## src/rtl/ref_bank_if.sv

```systemverilog
// Fill-stream, bank write/read and status bundle
// for the ME reference bank controller.
interface ref_bank_if #(
  parameter int AW = 7,
  parameter int DW = 64
);
  logic          fill_start;
  logic          fill_reject;
  logic          ref_valid;
  logic [DW-1:0] ref_in;
  logic          ref_ready;
  logic          wr_en;
  logic          wr_sel;
  logic [AW-1:0] wr_addr;
  logic [DW-1:0] wr_data;
  logic          scan_start;
  logic          scan_reject;
  logic          rd_stall;
  logic          rd_en;
  logic          rd_sel;
  logic [AW-1:0] rd_addr;
  logic          rd_last;
  logic [1:0]    bank_valid;

  modport master (
    output fill_start, ref_valid, ref_in,
    output scan_start, rd_stall,
    input  fill_reject, ref_ready,
    input  wr_en, wr_sel, wr_addr, wr_data,
    input  scan_reject, rd_en, rd_sel,
    input  rd_addr, rd_last, bank_valid
  );

  modport slave (
    input  fill_start, ref_valid, ref_in,
    input  scan_start, rd_stall,
    output fill_reject, ref_ready,
    output wr_en, wr_sel, wr_addr, wr_data,
    output scan_reject, rd_en, rd_sel,
    output rd_addr, rd_last, bank_valid
  );
endinterface

```

## src/rtl/ref_bank_ctrl.sv

```systemverilog
// Ping-pong scheduler: fills one reference bank
// from the fetch stream while the other is scanned.
module ref_bank_ctrl #(
  parameter int ROWS = 128,
  parameter int AW   = 7,
  parameter int DW   = 64
) (
  input  logic      clk,
  input  logic      rst,
  ref_bank_if.slave bus
);
  typedef enum logic [1:0] {
    W_IDLE, W_FILL, W_FLUSH
  } wstate_t;

  typedef enum logic [1:0] {
    R_IDLE, R_SCAN, R_DONE
  } rstate_t;

  localparam logic [AW-1:0] LAST = AW'(ROWS - 1);

  wstate_t       ws;
  rstate_t       rs;
  logic          fsel;
  logic          rsel;
  logic          oldest;
  logic [AW-1:0] wcnt;
  logic [AW-1:0] raddr;
  logic [1:0]    bv;
  logic [1:0]    bv_scan;
  logic [1:0]    bv_nxt;
  logic [1:0]    free;
  logic          wbusy;
  logic          rbusy;

  assign bus.bank_valid = bv;
  assign wbusy = (ws != W_IDLE);
  assign rbusy = (rs != R_IDLE);

  // Bank availability and next valid flags
  always_comb begin
    free[0] = ~bv[0] & ~(wbusy & ~fsel)
            & ~(rbusy & ~rsel);
    free[1] = ~bv[1] & ~(wbusy & fsel)
            & ~(rbusy & rsel);
    bv_scan = bv;
    if (rs == R_DONE) bv_scan[rsel] = 1'b0;
    bv_nxt = bv_scan;
    if (ws == W_FLUSH) bv_nxt[fsel] = 1'b1;
  end

  // Valid flags and fill-age pointer
  always_ff @(posedge clk or posedge rst) begin
    if (rst) begin
      bv     <= 2'b00;
      oldest <= 1'b0;
    end else begin
      bv <= bv_nxt;
      if (ws == W_FLUSH && !bv_scan[~fsel])
        oldest <= fsel;
      if (rs == R_DONE && bv_nxt[~rsel])
        oldest <= ~rsel;
    end
  end

  // Write FSM: claim a free bank, store ROWS beats
  always_ff @(posedge clk or posedge rst) begin
    if (rst) begin
      ws              <= W_IDLE;
      fsel            <= 1'b0;
      wcnt            <= '0;
      bus.ref_ready   <= 1'b0;
      bus.fill_reject <= 1'b0;
      bus.wr_en       <= 1'b0;
      bus.wr_sel      <= 1'b0;
      bus.wr_addr     <= '0;
      bus.wr_data     <= '0;
    end else begin
      bus.wr_en       <= 1'b0;
      bus.fill_reject <= 1'b0;
      unique case (ws)
        W_IDLE: begin
          if (bus.fill_start) begin
            if (|free) begin
              fsel          <= ~free[0];
              wcnt          <= '0;
              bus.ref_ready <= 1'b1;
              ws            <= W_FILL;
            end else begin
              bus.fill_reject <= 1'b1;
            end
          end
        end
        W_FILL: begin
          if (bus.ref_valid) begin
            bus.wr_en   <= 1'b1;
            bus.wr_sel  <= fsel;
            bus.wr_addr <= wcnt;
            bus.wr_data <= bus.ref_in;
            wcnt        <= wcnt + AW'(1);
            if (wcnt == LAST) begin
              bus.ref_ready <= 1'b0;
              ws            <= W_FLUSH;
            end
          end
        end
        W_FLUSH: ws <= W_IDLE;
        default: ws <= W_IDLE;
      endcase
    end
  end

  // Read FSM: scan the oldest valid bank
  always_ff @(posedge clk or posedge rst) begin
    if (rst) begin
      rs              <= R_IDLE;
      rsel            <= 1'b0;
      raddr           <= '0;
      bus.scan_reject <= 1'b0;
      bus.rd_en       <= 1'b0;
      bus.rd_sel      <= 1'b0;
      bus.rd_addr     <= '0;
      bus.rd_last     <= 1'b0;
    end else begin
      bus.rd_en       <= 1'b0;
      bus.rd_last     <= 1'b0;
      bus.scan_reject <= 1'b0;
      unique case (rs)
        R_IDLE: begin
          if (bus.scan_start) begin
            if (|bv) begin
              rsel  <= (&bv) ? oldest : bv[1];
              raddr <= '0;
              rs    <= R_SCAN;
            end else begin
              bus.scan_reject <= 1'b1;
            end
          end
        end
        R_SCAN: begin
          bus.rd_sel  <= rsel;
          bus.rd_addr <= raddr;
          if (!bus.rd_stall) begin
            bus.rd_en <= 1'b1;
            raddr     <= raddr + AW'(1);
            if (raddr == LAST) begin
              bus.rd_last <= 1'b1;
              rs          <= R_DONE;
            end
          end
        end
        R_DONE: rs <= R_IDLE;
        default: rs <= R_IDLE;
      endcase
    end
  end
endmodule

```

## src/flat_wrapper.sv

```systemverilog
// flat-port wrapper written by rule: the top's interface ports become plain ports
module ref_bank_ctrl_flat 
#(
  parameter int ROWS = 128,
  parameter int AW   = 7,
  parameter int DW   = 64
)
  (clk, rst, bus_fill_start, bus_ref_valid, bus_ref_in, bus_scan_start, bus_rd_stall, bus_fill_reject, bus_ref_ready, bus_wr_en, bus_wr_sel, bus_wr_addr, bus_wr_data, bus_scan_reject, bus_rd_en, bus_rd_sel, bus_rd_addr, bus_rd_last, bus_bank_valid);
  ref_bank_if #(.AW(AW), .DW(DW)) bus_i ();
  input  logic clk;
  input  logic rst;
  input wire logic [$bits(bus_i.fill_start)-1:0] bus_fill_start;
  input wire logic [$bits(bus_i.ref_valid)-1:0] bus_ref_valid;
  input wire logic [$bits(bus_i.ref_in)-1:0] bus_ref_in;
  input wire logic [$bits(bus_i.scan_start)-1:0] bus_scan_start;
  input wire logic [$bits(bus_i.rd_stall)-1:0] bus_rd_stall;
  output wire logic [$bits(bus_i.fill_reject)-1:0] bus_fill_reject;
  output wire logic [$bits(bus_i.ref_ready)-1:0] bus_ref_ready;
  output wire logic [$bits(bus_i.wr_en)-1:0] bus_wr_en;
  output wire logic [$bits(bus_i.wr_sel)-1:0] bus_wr_sel;
  output wire logic [$bits(bus_i.wr_addr)-1:0] bus_wr_addr;
  output wire logic [$bits(bus_i.wr_data)-1:0] bus_wr_data;
  output wire logic [$bits(bus_i.scan_reject)-1:0] bus_scan_reject;
  output wire logic [$bits(bus_i.rd_en)-1:0] bus_rd_en;
  output wire logic [$bits(bus_i.rd_sel)-1:0] bus_rd_sel;
  output wire logic [$bits(bus_i.rd_addr)-1:0] bus_rd_addr;
  output wire logic [$bits(bus_i.rd_last)-1:0] bus_rd_last;
  output wire logic [$bits(bus_i.bank_valid)-1:0] bus_bank_valid;
  assign bus_i.fill_start = bus_fill_start;
  assign bus_i.ref_valid = bus_ref_valid;
  assign bus_i.ref_in = bus_ref_in;
  assign bus_i.scan_start = bus_scan_start;
  assign bus_i.rd_stall = bus_rd_stall;
  assign bus_fill_reject = bus_i.fill_reject;
  assign bus_ref_ready = bus_i.ref_ready;
  assign bus_wr_en = bus_i.wr_en;
  assign bus_wr_sel = bus_i.wr_sel;
  assign bus_wr_addr = bus_i.wr_addr;
  assign bus_wr_data = bus_i.wr_data;
  assign bus_scan_reject = bus_i.scan_reject;
  assign bus_rd_en = bus_i.rd_en;
  assign bus_rd_sel = bus_i.rd_sel;
  assign bus_rd_addr = bus_i.rd_addr;
  assign bus_rd_last = bus_i.rd_last;
  assign bus_bank_valid = bus_i.bank_valid;
  ref_bank_ctrl #(.ROWS(ROWS), .AW(AW), .DW(DW)) u_core (.clk(clk), .rst(rst), .bus(bus_i));
endmodule
```

## config.mk

```make
export PLATFORM = asap7
export DESIGN_NAME = ref_bank_ctrl_flat
export DESIGN_NICKNAME = d
export VERILOG_FILES = /design/src/rtl/ref_bank_if.sv /design/src/rtl/ref_bank_ctrl.sv /design/src/flat_wrapper.sv
export SDC_FILE = /design/constraint.sdc
export NUM_CORES = 1
export LEC_CHECK = 0
export BUFFER_PORTS_ARGS = -buffer_cell BUFx4_ASAP7_75t_R
export CAP_MARGIN = 10
export CORE_MARGIN = 1
export CORE_UTILIZATION = 50
export CORNER = BC
export CTS_BUF_LIST = BUFx4_ASAP7_75t_R BUFx8_ASAP7_75t_R
export DETAILED_ROUTE_END_ITERATION = 16
export GPL_ROUTABILITY_DRIVEN = 0
export MAX_ROUTING_LAYER = M5
export PLACE_DENSITY = 0.88
export SYNTH_ARGS = -nofsm -noshare
export SYNTH_HDL_FRONTEND = slang
export SYNTH_SLANG_ARGS = --single-unit
```

## constraint.sdc

```tcl
# times in ps, capacitances in fF
create_clock -name clk -period 200 [get_ports clk]
set_input_delay 0 -clock clk [delete_from_list [all_inputs] [get_ports clk]]
set_output_delay 0 -clock clk [all_outputs]
set_load 0.5 [all_outputs]
```

==> results by group, run 1 <==
Detailed routing
  • Overall via count from detail_route: roughly 6400
  • Drt wl/cell: 1.986 microns
  • Post-route ant nets: 0
  • Initial DRC count: 117
  • DRT Pass-1 Iters: 4
  • DRC Markers: 0
  • Routed vias/inst: 6.169
  • Final wirelength: 2.065 mm

Clocking
  • H-Tree Depth: 3
  • Clock sink count: ~110
  • Cts bufs inserted: 9
  • CTS root buf: BUFx4
  • Skew-Pair Late Insertion Delay: 51 ps
  • CTS tree: done
  • CTS clk-pin slew, worst paths: 26 ps
  • CTS Buffer Depth: 2

Timing
  • Final period utilization: 102.0%
  • Max-slew violation count: 0
  • Worst setup margin: -4.035 ps
  • Slew HR: between 60% and 70%
  • Slew @ Worst Pin: ~130 ps
  • Final Skew: 3.865 ps
  • Fin crit period: 204.0 ps
  • Setup violators final: 10
  • FMAX: 4901 MHz
  • Setup Total Neg Slack: -31.07 ps
  • Final hold violations: 0

Logic synthesis
  • Most common cell in the netlist: DFFASRHQNx1
  • Yosys top cell by area: DFFASRHQNx1
  • Netlist Area Pre-Place: 72.58 sq um
  • Mapped Avg Cell Area: 0.1475 sq um
  • Register area share after synthesis: 56.93%
  • Yosys warns: 1
  • Post-Syn Instances: between 400 and 500
  • Most instantiated cells after synthesis: DFFASRHQNx1 (109), INVx1 (107), OA21x2 (83), OR2x2 (65), NAND2x1 (16)
  • Top post-synthesis cells by area: DFFASRHQNx1 (57%), OA21x2 (12%), OR2x2 (7.8%)
  • Post-synth top area share: 56.93%
  • Synth Register Bits: 109
  • Ys flop type: DFFASRHQNx1
  • FFs w/ async S/R, synth: 100.0%
  • Count of different cell masters after synthesis: 32

Die
  • Die Span X: 14.05 microns
  • # IOs: 158
  • Rows: 44
  • Die height: between 10 and 15 microns
  • Die Area: 197.3 sq um
  • Core Area: 142.4 sq um
  • Starting Density: 50.96%

Setup path
  • CP max FO: 67
  • Crit start category: register
  • WP data required: between 200 and 250 ps
  • Crit-path cells: INVx1 -> OR3x1 -> BUFx10 -> OR4x1 -> NAND2x1
  • CP max-delay cell: DFFASRHQNx1
  • Setup CP Type: register to register
  • Crit end category: register
  • WP data arrival: between 200 and 250 ps
  • Max incr delay on CP: 50 ps

Finish
  • Final net count: 1017
  • # fillers: 559
  • FF/Latch Area: between 40 and 50 sq um
  • Share of post-route cells with drive strength above 1: roughly 57%
  • Final instance area: 111.2 sq um
  • Multi-input gate area: 24.76 sq um
  • Area growth syn-to-layout: 53.22%
  • Antenna cells: 0
  • Core Util, Final: 78.08%

GRT
  • Vias in the first global route: 6029
  • Total global routing overflow: 0
  • First-pass GRT wire length: 2.983 mm
  • Pin count of the biggest net entering global routing: 68
  • Global-route usage over all layers: 15.59%

Power and ir drop
  • Power per cell area: 22060 nW/um^2
  • Sequential share of power: 41.4%
  • Pleak: between 60 and 70 nW
  • Internal power: 1.678 mW
  • Maximum vdd drop: 6568 uV
  • Psw: 775.7 uW
  • Sw Ratio: approximately a third
  • Clock power frac: 18.1%
  • Combinational power share: 40.5%

Place
  • Post-Place Cell Area: between 90 and 100 sq um
  • Port Buffers: 157
  • DP HPWL: 1.206 mm
  • Worst slack, placed: -0.1394 ps

Run status
  • Outcome: complete, but fails checks
  • Failing checks: negative setup slack

Flow run
  • Max cap viols: 0

Min path
  • Worst min path class: input port to register
[kinds of logic after synthesis]
| group | synth area share, % |
|---|---|
| other | 0.06027 |
| xor gates and xnor gates | 0.6830 |
| and+or+nand+nor | 16.25 |
| AOI/OAI and AO/OA | 17.18 |
| buffers and inverters | 8.899 |
| DFF | 56.93 |
[placed cells by master (no fill, tap or decap), drive strengths merged, types with 3 or more instances in the layout]
master       n
AND2        10
AND3        14
AO21         9
AO32         3
AOI21        7
BUF        366
DFFASRHQN  109
INV        114
NAND2       17
NOR2         5
OA21        83
OA211        4
OAI21        8
OR2         65
OR3         16
OR4          4
TIEHI      109
[power groups by stage]
stage / clock network, mW / logic (mW) / registers [mW]
floorplan: 0 / 0.516 / 1.04
global placement: 0 / 0.878 / 1.03
detailed placement: 0 / 0.890 / 1.04
CTS: 0.441 / 0.966 / 1.01
global route: 0.469 / 1.03 / 1.02
finish: 0.443 / 0.993 / 1.02
[worst max-delay path: cells and delay by family, from the launching register on]
kind	cells	cell delay, ps
buf+inv	2	36
flops	1	50
simple gates	3	76
[final cells by class]
cell class / count / area share, %
flip-flops and latches: 109 / 37.16
clock buffers: 10 / 0.9833
inverters: 109 / 4.340
well taps: 88 / 2.308
multi-input cells: 253 / 22.26
clock inverters: 6 / 0.6687
tie cells: 109 / 4.287
repair buffers: 356 / 27.99
[what timing repair did]
action	4_1_cts	5_1_grt
resized for setup	0	2
endpoints found under the hold margin	111	18
endpoints found under the setup margin	1	12
hold buffers	156	18
setup buffers	2	1
[final timing paths]
kind                                                   start                            endpoint  slack, ps  cells past startpoint
max                                 u_core.ws[1]$_DFFE_PP0P_          u_core.wcnt[5]$_DFFE_PP0P_         -4                      5
max in group asynchronous                                rst            u_core.rs[0]$_DFFE_PP0P_        108                      6
min reg2reg                u_core.bus.rd_addr[6]$_DFFE_PP0P_   u_core.bus.rd_addr[6]$_DFFE_PP0P_         41                      1
min                                           bus_ref_in[45]  u_core.bus.wr_data[45]$_DFFE_PP0P_          2                      5
min in group asynchronous                                rst  u_core.bus.wr_data[54]$_DFFE_PP0P_          8                      5
max reg2reg                         u_core.ws[1]$_DFFE_PP0P_          u_core.wcnt[5]$_DFFE_PP0P_         -4                      5
[per-layer routing]
layer	part of all wire (%)	GRT usage [%]	up-vias	routed length, microns
M1	-	-	2322	-
M2	29	25.32	3412	594
M3	52	25.40	574	1067
M4	13	3.197	108	277
M5	6.1	4.625	0	125
M6	0	-	0	0
M7	0	-	-	0
[registers in the layout, summed over array words and instances (netlist names), 2 cells and up]
name and cells:
u_core.ws 2, u_core.bus.rd_addr 7, u_core.bus.bank_valid 2, u_core.bus.wr_data 64, u_core.bus.wr_addr 7, u_core.wcnt 7, u_core.raddr 7, u_core.rs 2
[stage by stage]
stage | cells | hold WS, ps | total power [mW]
after global routing | 1040 | -0.5015 | 2.525
after floorplan | 600 | 1.409 | 1.556
after global placement | 847 | 20.21 | 1.910
final | 1040 | 1.611 | 2.453
after CTS | 1021 | 0.005676 | 2.421
after detailed placement | 847 | 20.52 | 1.926
No activity file was read; power rests on OpenSTA's default activity.
==> run 2: changes to the inputs <==
RECOVER_POWER = 100   (was default)
==> results by group, run 2 (synthesis results as in run 1) <==
Flow run
  • Max cap viols: 0

GRT
  • Total global routing overflow: 0
  • Vias in the first global route: around 6000
  • Pin count of the biggest net entering global routing: 68
  • Global-route usage over all layers: between 15 and 20%
  • First-pass GRT wire length: 2.983 mm

Die
  • Die Area: a little under 200 sq um
  • Die Span X: 14.05 microns
  • Die height: around 14 microns
  • Rows: 44
  • Starting Density: 50.96%
  • # IOs: 158
  • Core Area: 142.4 sq um

Detailed routing
  • Routed vias/inst: 6.181
  • Overall via count from detail_route: between 6000 and 7000
  • Initial DRC count: 135
  • DRT Pass-1 Iters: 4
  • DRC Markers: 0
  • Post-route ant nets: 0
  • Drt wl/cell: 1.985 microns
  • Final wirelength: 2.064 mm

Timing
  • Setup violators final: 9
  • Worst setup margin: -1.638 ps
  • Final Skew: 3.889 ps
  • Final period utilization: 100.8%
  • Max-slew violation count: 0
  • Slew HR: 29.62%
  • Final hold violations: 0
  • Setup Total Neg Slack: -8.871 ps
  • Slew @ Worst Pin: approximately 230 ps
  • FMAX: just under 5000 MHz
  • Fin crit period: 201.6 ps

Run status
  • Failing checks: negative setup slack
  • Outcome: complete, but fails checks

Clocking
  • Cts bufs inserted: 9
  • H-Tree Depth: 3
  • Clock sink count: around 110
  • CTS root buf: BUFx4
  • CTS Buffer Depth: 2
  • Skew-Pair Late Insertion Delay: a little over 50 ps
  • CTS clk-pin slew, worst paths: between 20 and 30 ps
  • CTS tree: done

Setup path
  • Max incr delay on CP: 50 ps
  • Worst path depth: 6
  • Crit start category: register
  • CP max FO: 67
  • WP data arrival: 240 ps
  • WP buf/inv: 3
  • Setup CP Type: register to register
  • CP top delay family: flip-flops
  • CP startpoint: u_core.ws[1]$_DFFE_PP0P_
  • Reg2Reg Launch Point: u_core.ws[1]$_DFFE_PP0P_
  • R2R setup slack: -2 ps
  • Reg2Reg Depth: 6
  • R2R Path End: u_core.bus.wr_data[32]$_DFFE_PP0P_
  • CP max-delay cell: DFFASRHQNx1
  • WP data required: 238 ps
  • Setup crit end: u_core.bus.wr_data[32]$_DFFE_PP0P_
  • Crit end category: register
  • Crit-path cells: INVx1 -> OR3x1 -> BUFx10 -> OR2x2 -> BUFx2 -> OA21x2

Finish
  • Max reg flops: 64
  • FF/Latch Area: 41.32 sq um
  • # fillers: roughly 560
  • Area growth syn-to-layout: 52.91%
  • Non-filler instance count after layout: around 1000
  • Antenna cells: 0
  • Core Util, Final: 77.93%
  • Largest Register: u_core.bus.wr_data
  • Commonest non-fill, non-tap cell in the layout: BUFx2
  • Multi-input gate area: 24.76 sq um
  • Final net count: 1017
  • Share of post-route cells with drive strength above 1: 57.25%
  • Commonest cells after routing, fill and taps aside: BUFx2 (184), BUFx4 (166), DFFASRHQNx1 (109), TIEHIx1 (109), INVx1 (107)

Place
  • Cell count after placement: 847
  • Port Buffers: 157
  • DP HPWL: 1.206 mm

Power and ir drop
  • Total Power: 2.452 mW
  • Maximum vdd drop: 6572 uV
  • Power per cell area: between 20000 and 25000 nW/um^2
  • Pleak: around 61 nW

Min path
  • Worst min path class: input port to register
[run 2: power breakdown]
group	internal [mW]	switching, mW
clock network	0.152	0.291
registers	0.932	0.0848
logic	0.592	0.400
total	1.68	0.775
[run 2: how the worst min path moves through the flow]
stage / slack (ps) / start / depth (start not counted) / to
finish: 2 / bus_ref_in[45] / 5 / u_core.bus.wr_data[45]$_DFFE_PP0P_
global route: -0.5 / bus_ref_in[45] / 5 / u_core.bus.wr_data[45]$_DFFE_PP0P_
CTS: 0.006 / bus_ref_in[12] / 5 / u_core.bus.wr_data[12]$_DFFE_PP0P_
detailed placement: 21 / bus_ref_valid / 2 / u_core.ws[1]$_DFFE_PP0P_
global placement: 20 / bus_ref_valid / 2 / u_core.ws[1]$_DFFE_PP0P_
floorplan: 1 / bus_ref_valid / 1 / u_core.ws[1]$_DFFE_PP0P_
[run 2: worst min-delay path: stages]
cell and delay (ps):
BUFx2 11, BUFx4 17, BUFx2 13, OR2x2 15
OA21x2 11
[run 2: final cells by class]
type	instances	share of cell area, %
Clock buffer	10	0.9853
Clock inverter	6	0.6700
Inverter	109	4.335
Multi-Input combinational cell	253	22.31
Sequential cell	109	37.23
Tap cell	88	2.312
Tie cell	109	4.296
Timing Repair Buffer	356	27.86
[run 2: layer usage]
metal | routed length (microns) | up-vias | global-route usage (%)
M1 | - | 2323 | -
M2 | 592 | 3408 | 25.32
M3 | 1070 | 593 | 25.40
M4 | 276 | 104 | 3.197
M5 | 125 | 0 | 4.625
M6 | 0 | 0 | -
M7 | 0 | - | -
[run 2: repair_timing]
action                                  in CTS  in global routing
resized for setup                            0                  2
setup buffers                                2                  1
hold endpoints to repair                   111                 18
endpoints found under the setup margin       1                 12
pin swaps                                    0                  0
hold buffers                               156                 18
[run 2: stage by stage]
step	hold slack, ps	cell area [sq um]	worst slack (ps)
2_1_floorplan	1.409	77.32	14.31
3_3_place_gp	20.21	96.36	3.533
3_5_place_dp	20.52	96.36	-0.1394
4_1_cts	0.005676	109.7	8.764
5_1_grt	-0.5015	111.0	-7.429
6_report	1.556	111.0	-1.638
==> run 3: changes to the inputs <==
PLACE_DENSITY = 0.85   (was 0.88)
clock period = 215 ps   (was 200 ps; I/O delays follow)
==> results by group, run 3 (synthesis results as in run 1) <==
Run status
  • Outcome: complete, but fails checks
  • Failing checks: negative hold slack

Detailed routing
  • Post-route ant nets: 0
  • Drt wl/cell: 1.750 microns
  • DRC Markers: 0
  • Overall via count from detail_route: 5912
  • Routed vias/inst: 5.936
  • DRT Pass-1 Iters: 4
  • Final wirelength: 1.743 mm
  • Initial DRC count: ~120

GRT
  • Total global routing overflow: 0
  • Pin count of the biggest net entering global routing: 68
  • First-pass GRT wire length: 2.777 mm
  • Vias in the first global route: about 6000
  • Global-route usage over all layers: 14.30%

Timing
  • Final hold violations: 1
  • Setup Total Neg Slack: 0 ps
  • Slew HR: 59.57%
  • Final period utilization: between 90% and 100%
  • Max-slew violation count: 0
  • Setup violators final: 0
  • Unrepaired setup endpoints after global routing: no
  • FMAX: 4883 MHz
  • Fin crit period: 204.8 ps
  • Final Skew: 3.975 ps
  • Hold WS: -0.9042 ps
  • Worst setup margin: 10.20 ps
  • Slew @ Worst Pin: 129.4 ps

Setup path
  • WP data required: approximately 250 ps
  • Worst path depth: 5
  • Reg2Reg Depth: 5
  • WP data arrival: 241 ps
  • Crit-path cells: INVx1 -> OR3x1 -> INVx1 -> BUFx3 -> OA21x2
  • R2R setup slack: 10 ps
  • R2R Path End: u_core.bus.wr_addr[5]$_DFFE_PP0P_
  • CP startpoint: u_core.ws[1]$_DFFE_PP0P_
  • CP top delay family: buffers and inverters
  • Reg2Reg Launch Point: u_core.ws[1]$_DFFE_PP0P_
  • Crit start category: register
  • Setup CP Type: register to register
  • Max incr delay on CP: 56 ps
  • CP max-delay cell: DFFASRHQNx1
  • Setup crit end: u_core.bus.wr_addr[5]$_DFFE_PP0P_
  • Crit end category: register
  • Most used cell, CP: INVx1
  • WP buf/inv: 3
  • CP max FO: 40

Finish
  • Final net count: approximately 970
  • Commonest cells after routing, fill and taps aside: BUFx4 (167), BUFx2 (149), INVx1 (109), DFFASRHQNx1 (109), TIEHIx1 (109)
  • Non-filler instance count after layout: between 900 and 1000
  • Area growth syn-to-layout: 47.59%
  • Largest Register: u_core.bus.wr_data
  • Max reg flops: between 60 and 70
  • Final instance area: between 100 and 150 sq um
  • Antenna cells: 0
  • Share of post-route cells with drive strength above 1: 54.52%
  • Commonest non-fill, non-tap cell in the layout: BUFx4

Flow run
  • Max cap viols: 0

Place
  • Port Buffers: 157
  • Worst slack, placed: 18.64 ps
  • Post-Place Cell Area: 95.57 sq um
  • Cell count after placement: 838
  • DP HPWL: 1.155 mm

Die
  • Rows: 44
  • # IOs: 158
  • Core Area: 142.4 sq um
  • Die Area: 197.3 sq um
  • Die Span X: 14.05 microns
  • Die height: roughly 14 microns
  • Starting Density: 50.96%

Min path
  • Worst min path class: input port to register
  • Hold Path Stages: 4

Clocking
  • Clock sink count: 109
  • H-Tree Depth: 3
  • CTS Buffer Depth: 2
  • CTS clk-pin slew, worst paths: 22 ps
  • Skew-Pair Late Insertion Delay: 50 ps
  • Cts bufs inserted: 9
  • CTS root buf: BUFx4
  • Setup Buffers After CTS: 0
  • CTS tree: done

Power and ir drop
  • Power per cell area: 20530 nW/um^2
  • Pleak: 57.75 nW
  • Maximum vdd drop: 5926 uV
## run 3: where the power goes
| group | internal (mW) | switching (mW) | total, mW |
|---|---|---|---|
| sequential | 0.867 | 0.0849 | 0.952 |
| combinational | 0.524 | 0.339 | 0.863 |
| clock | 0.142 | 0.241 | 0.383 |
| total | 1.53 | 0.666 | 2.20 |
## run 3: area by class of cell
cell class                 count  area (sq um)
tie                          109         4.768
tap                           88         2.566
timing repair buffer         313         27.56
sequential                   109         41.32
clock inverter                 4        0.2916
inverter                     109         4.768
multi-input combinational    253         24.65
fill                         647         35.30
clock buffer                  11         1.196
## run 3: what timing repair did
| item | in CTS | in global routing |
|---|---|---|
| hold buffers | 141 | 2 |
| gates resized for setup | 0 | 0 |
| endpoints found under the hold margin | 103 | 2 |
## run 3: metrics by stage
step	total power, mW	hold WS, ps	utilization (%)
final	2.199	-0.9042	75.22
after global placement	1.760	20.39	67.11
after floorplan	1.451	1.409	-
after detailed placement	1.772	20.53	67.11
after CTS	2.202	0.04539	75.37
after global routing	2.271	-2.412	75.22
## run 3: metal layers
metal  wire length [microns]  track usage, %  share of wire (%)
M2                       562           22.65                 32
M5                        77           3.295                4.4
M7                         0               -                  0
M6                         0               -                  0
M4                       222           3.642                 13
M3                       881           23.94                 51
## run 3: worst min path at each step
stage                         from                               end  slack [ps]
floorplan            bus_ref_valid          u_core.ws[1]$_DFFE_PP0P_           1
global placement     bus_ref_valid          u_core.ws[1]$_DFFE_PP0P_          20
detailed placement   bus_ref_valid          u_core.ws[1]$_DFFE_PP0P_          21
CTS                 bus_scan_start  u_core.bus.scan_reject$_DFF_PP0_        0.05
global route        bus_scan_start  u_core.bus.scan_reject$_DFF_PP0_          -2
finish              bus_scan_start  u_core.bus.scan_reject$_DFF_PP0_        -0.9
## run 3: worst register-to-register path, delay by kind of cell, from the launching register on
kind                   cells  stage delay [ps]
AO/OA/AOI/OAI              1               41
buffers and inverters      3               70
flip-flops                 1               56
AND/OR/NAND/NOR            1               26
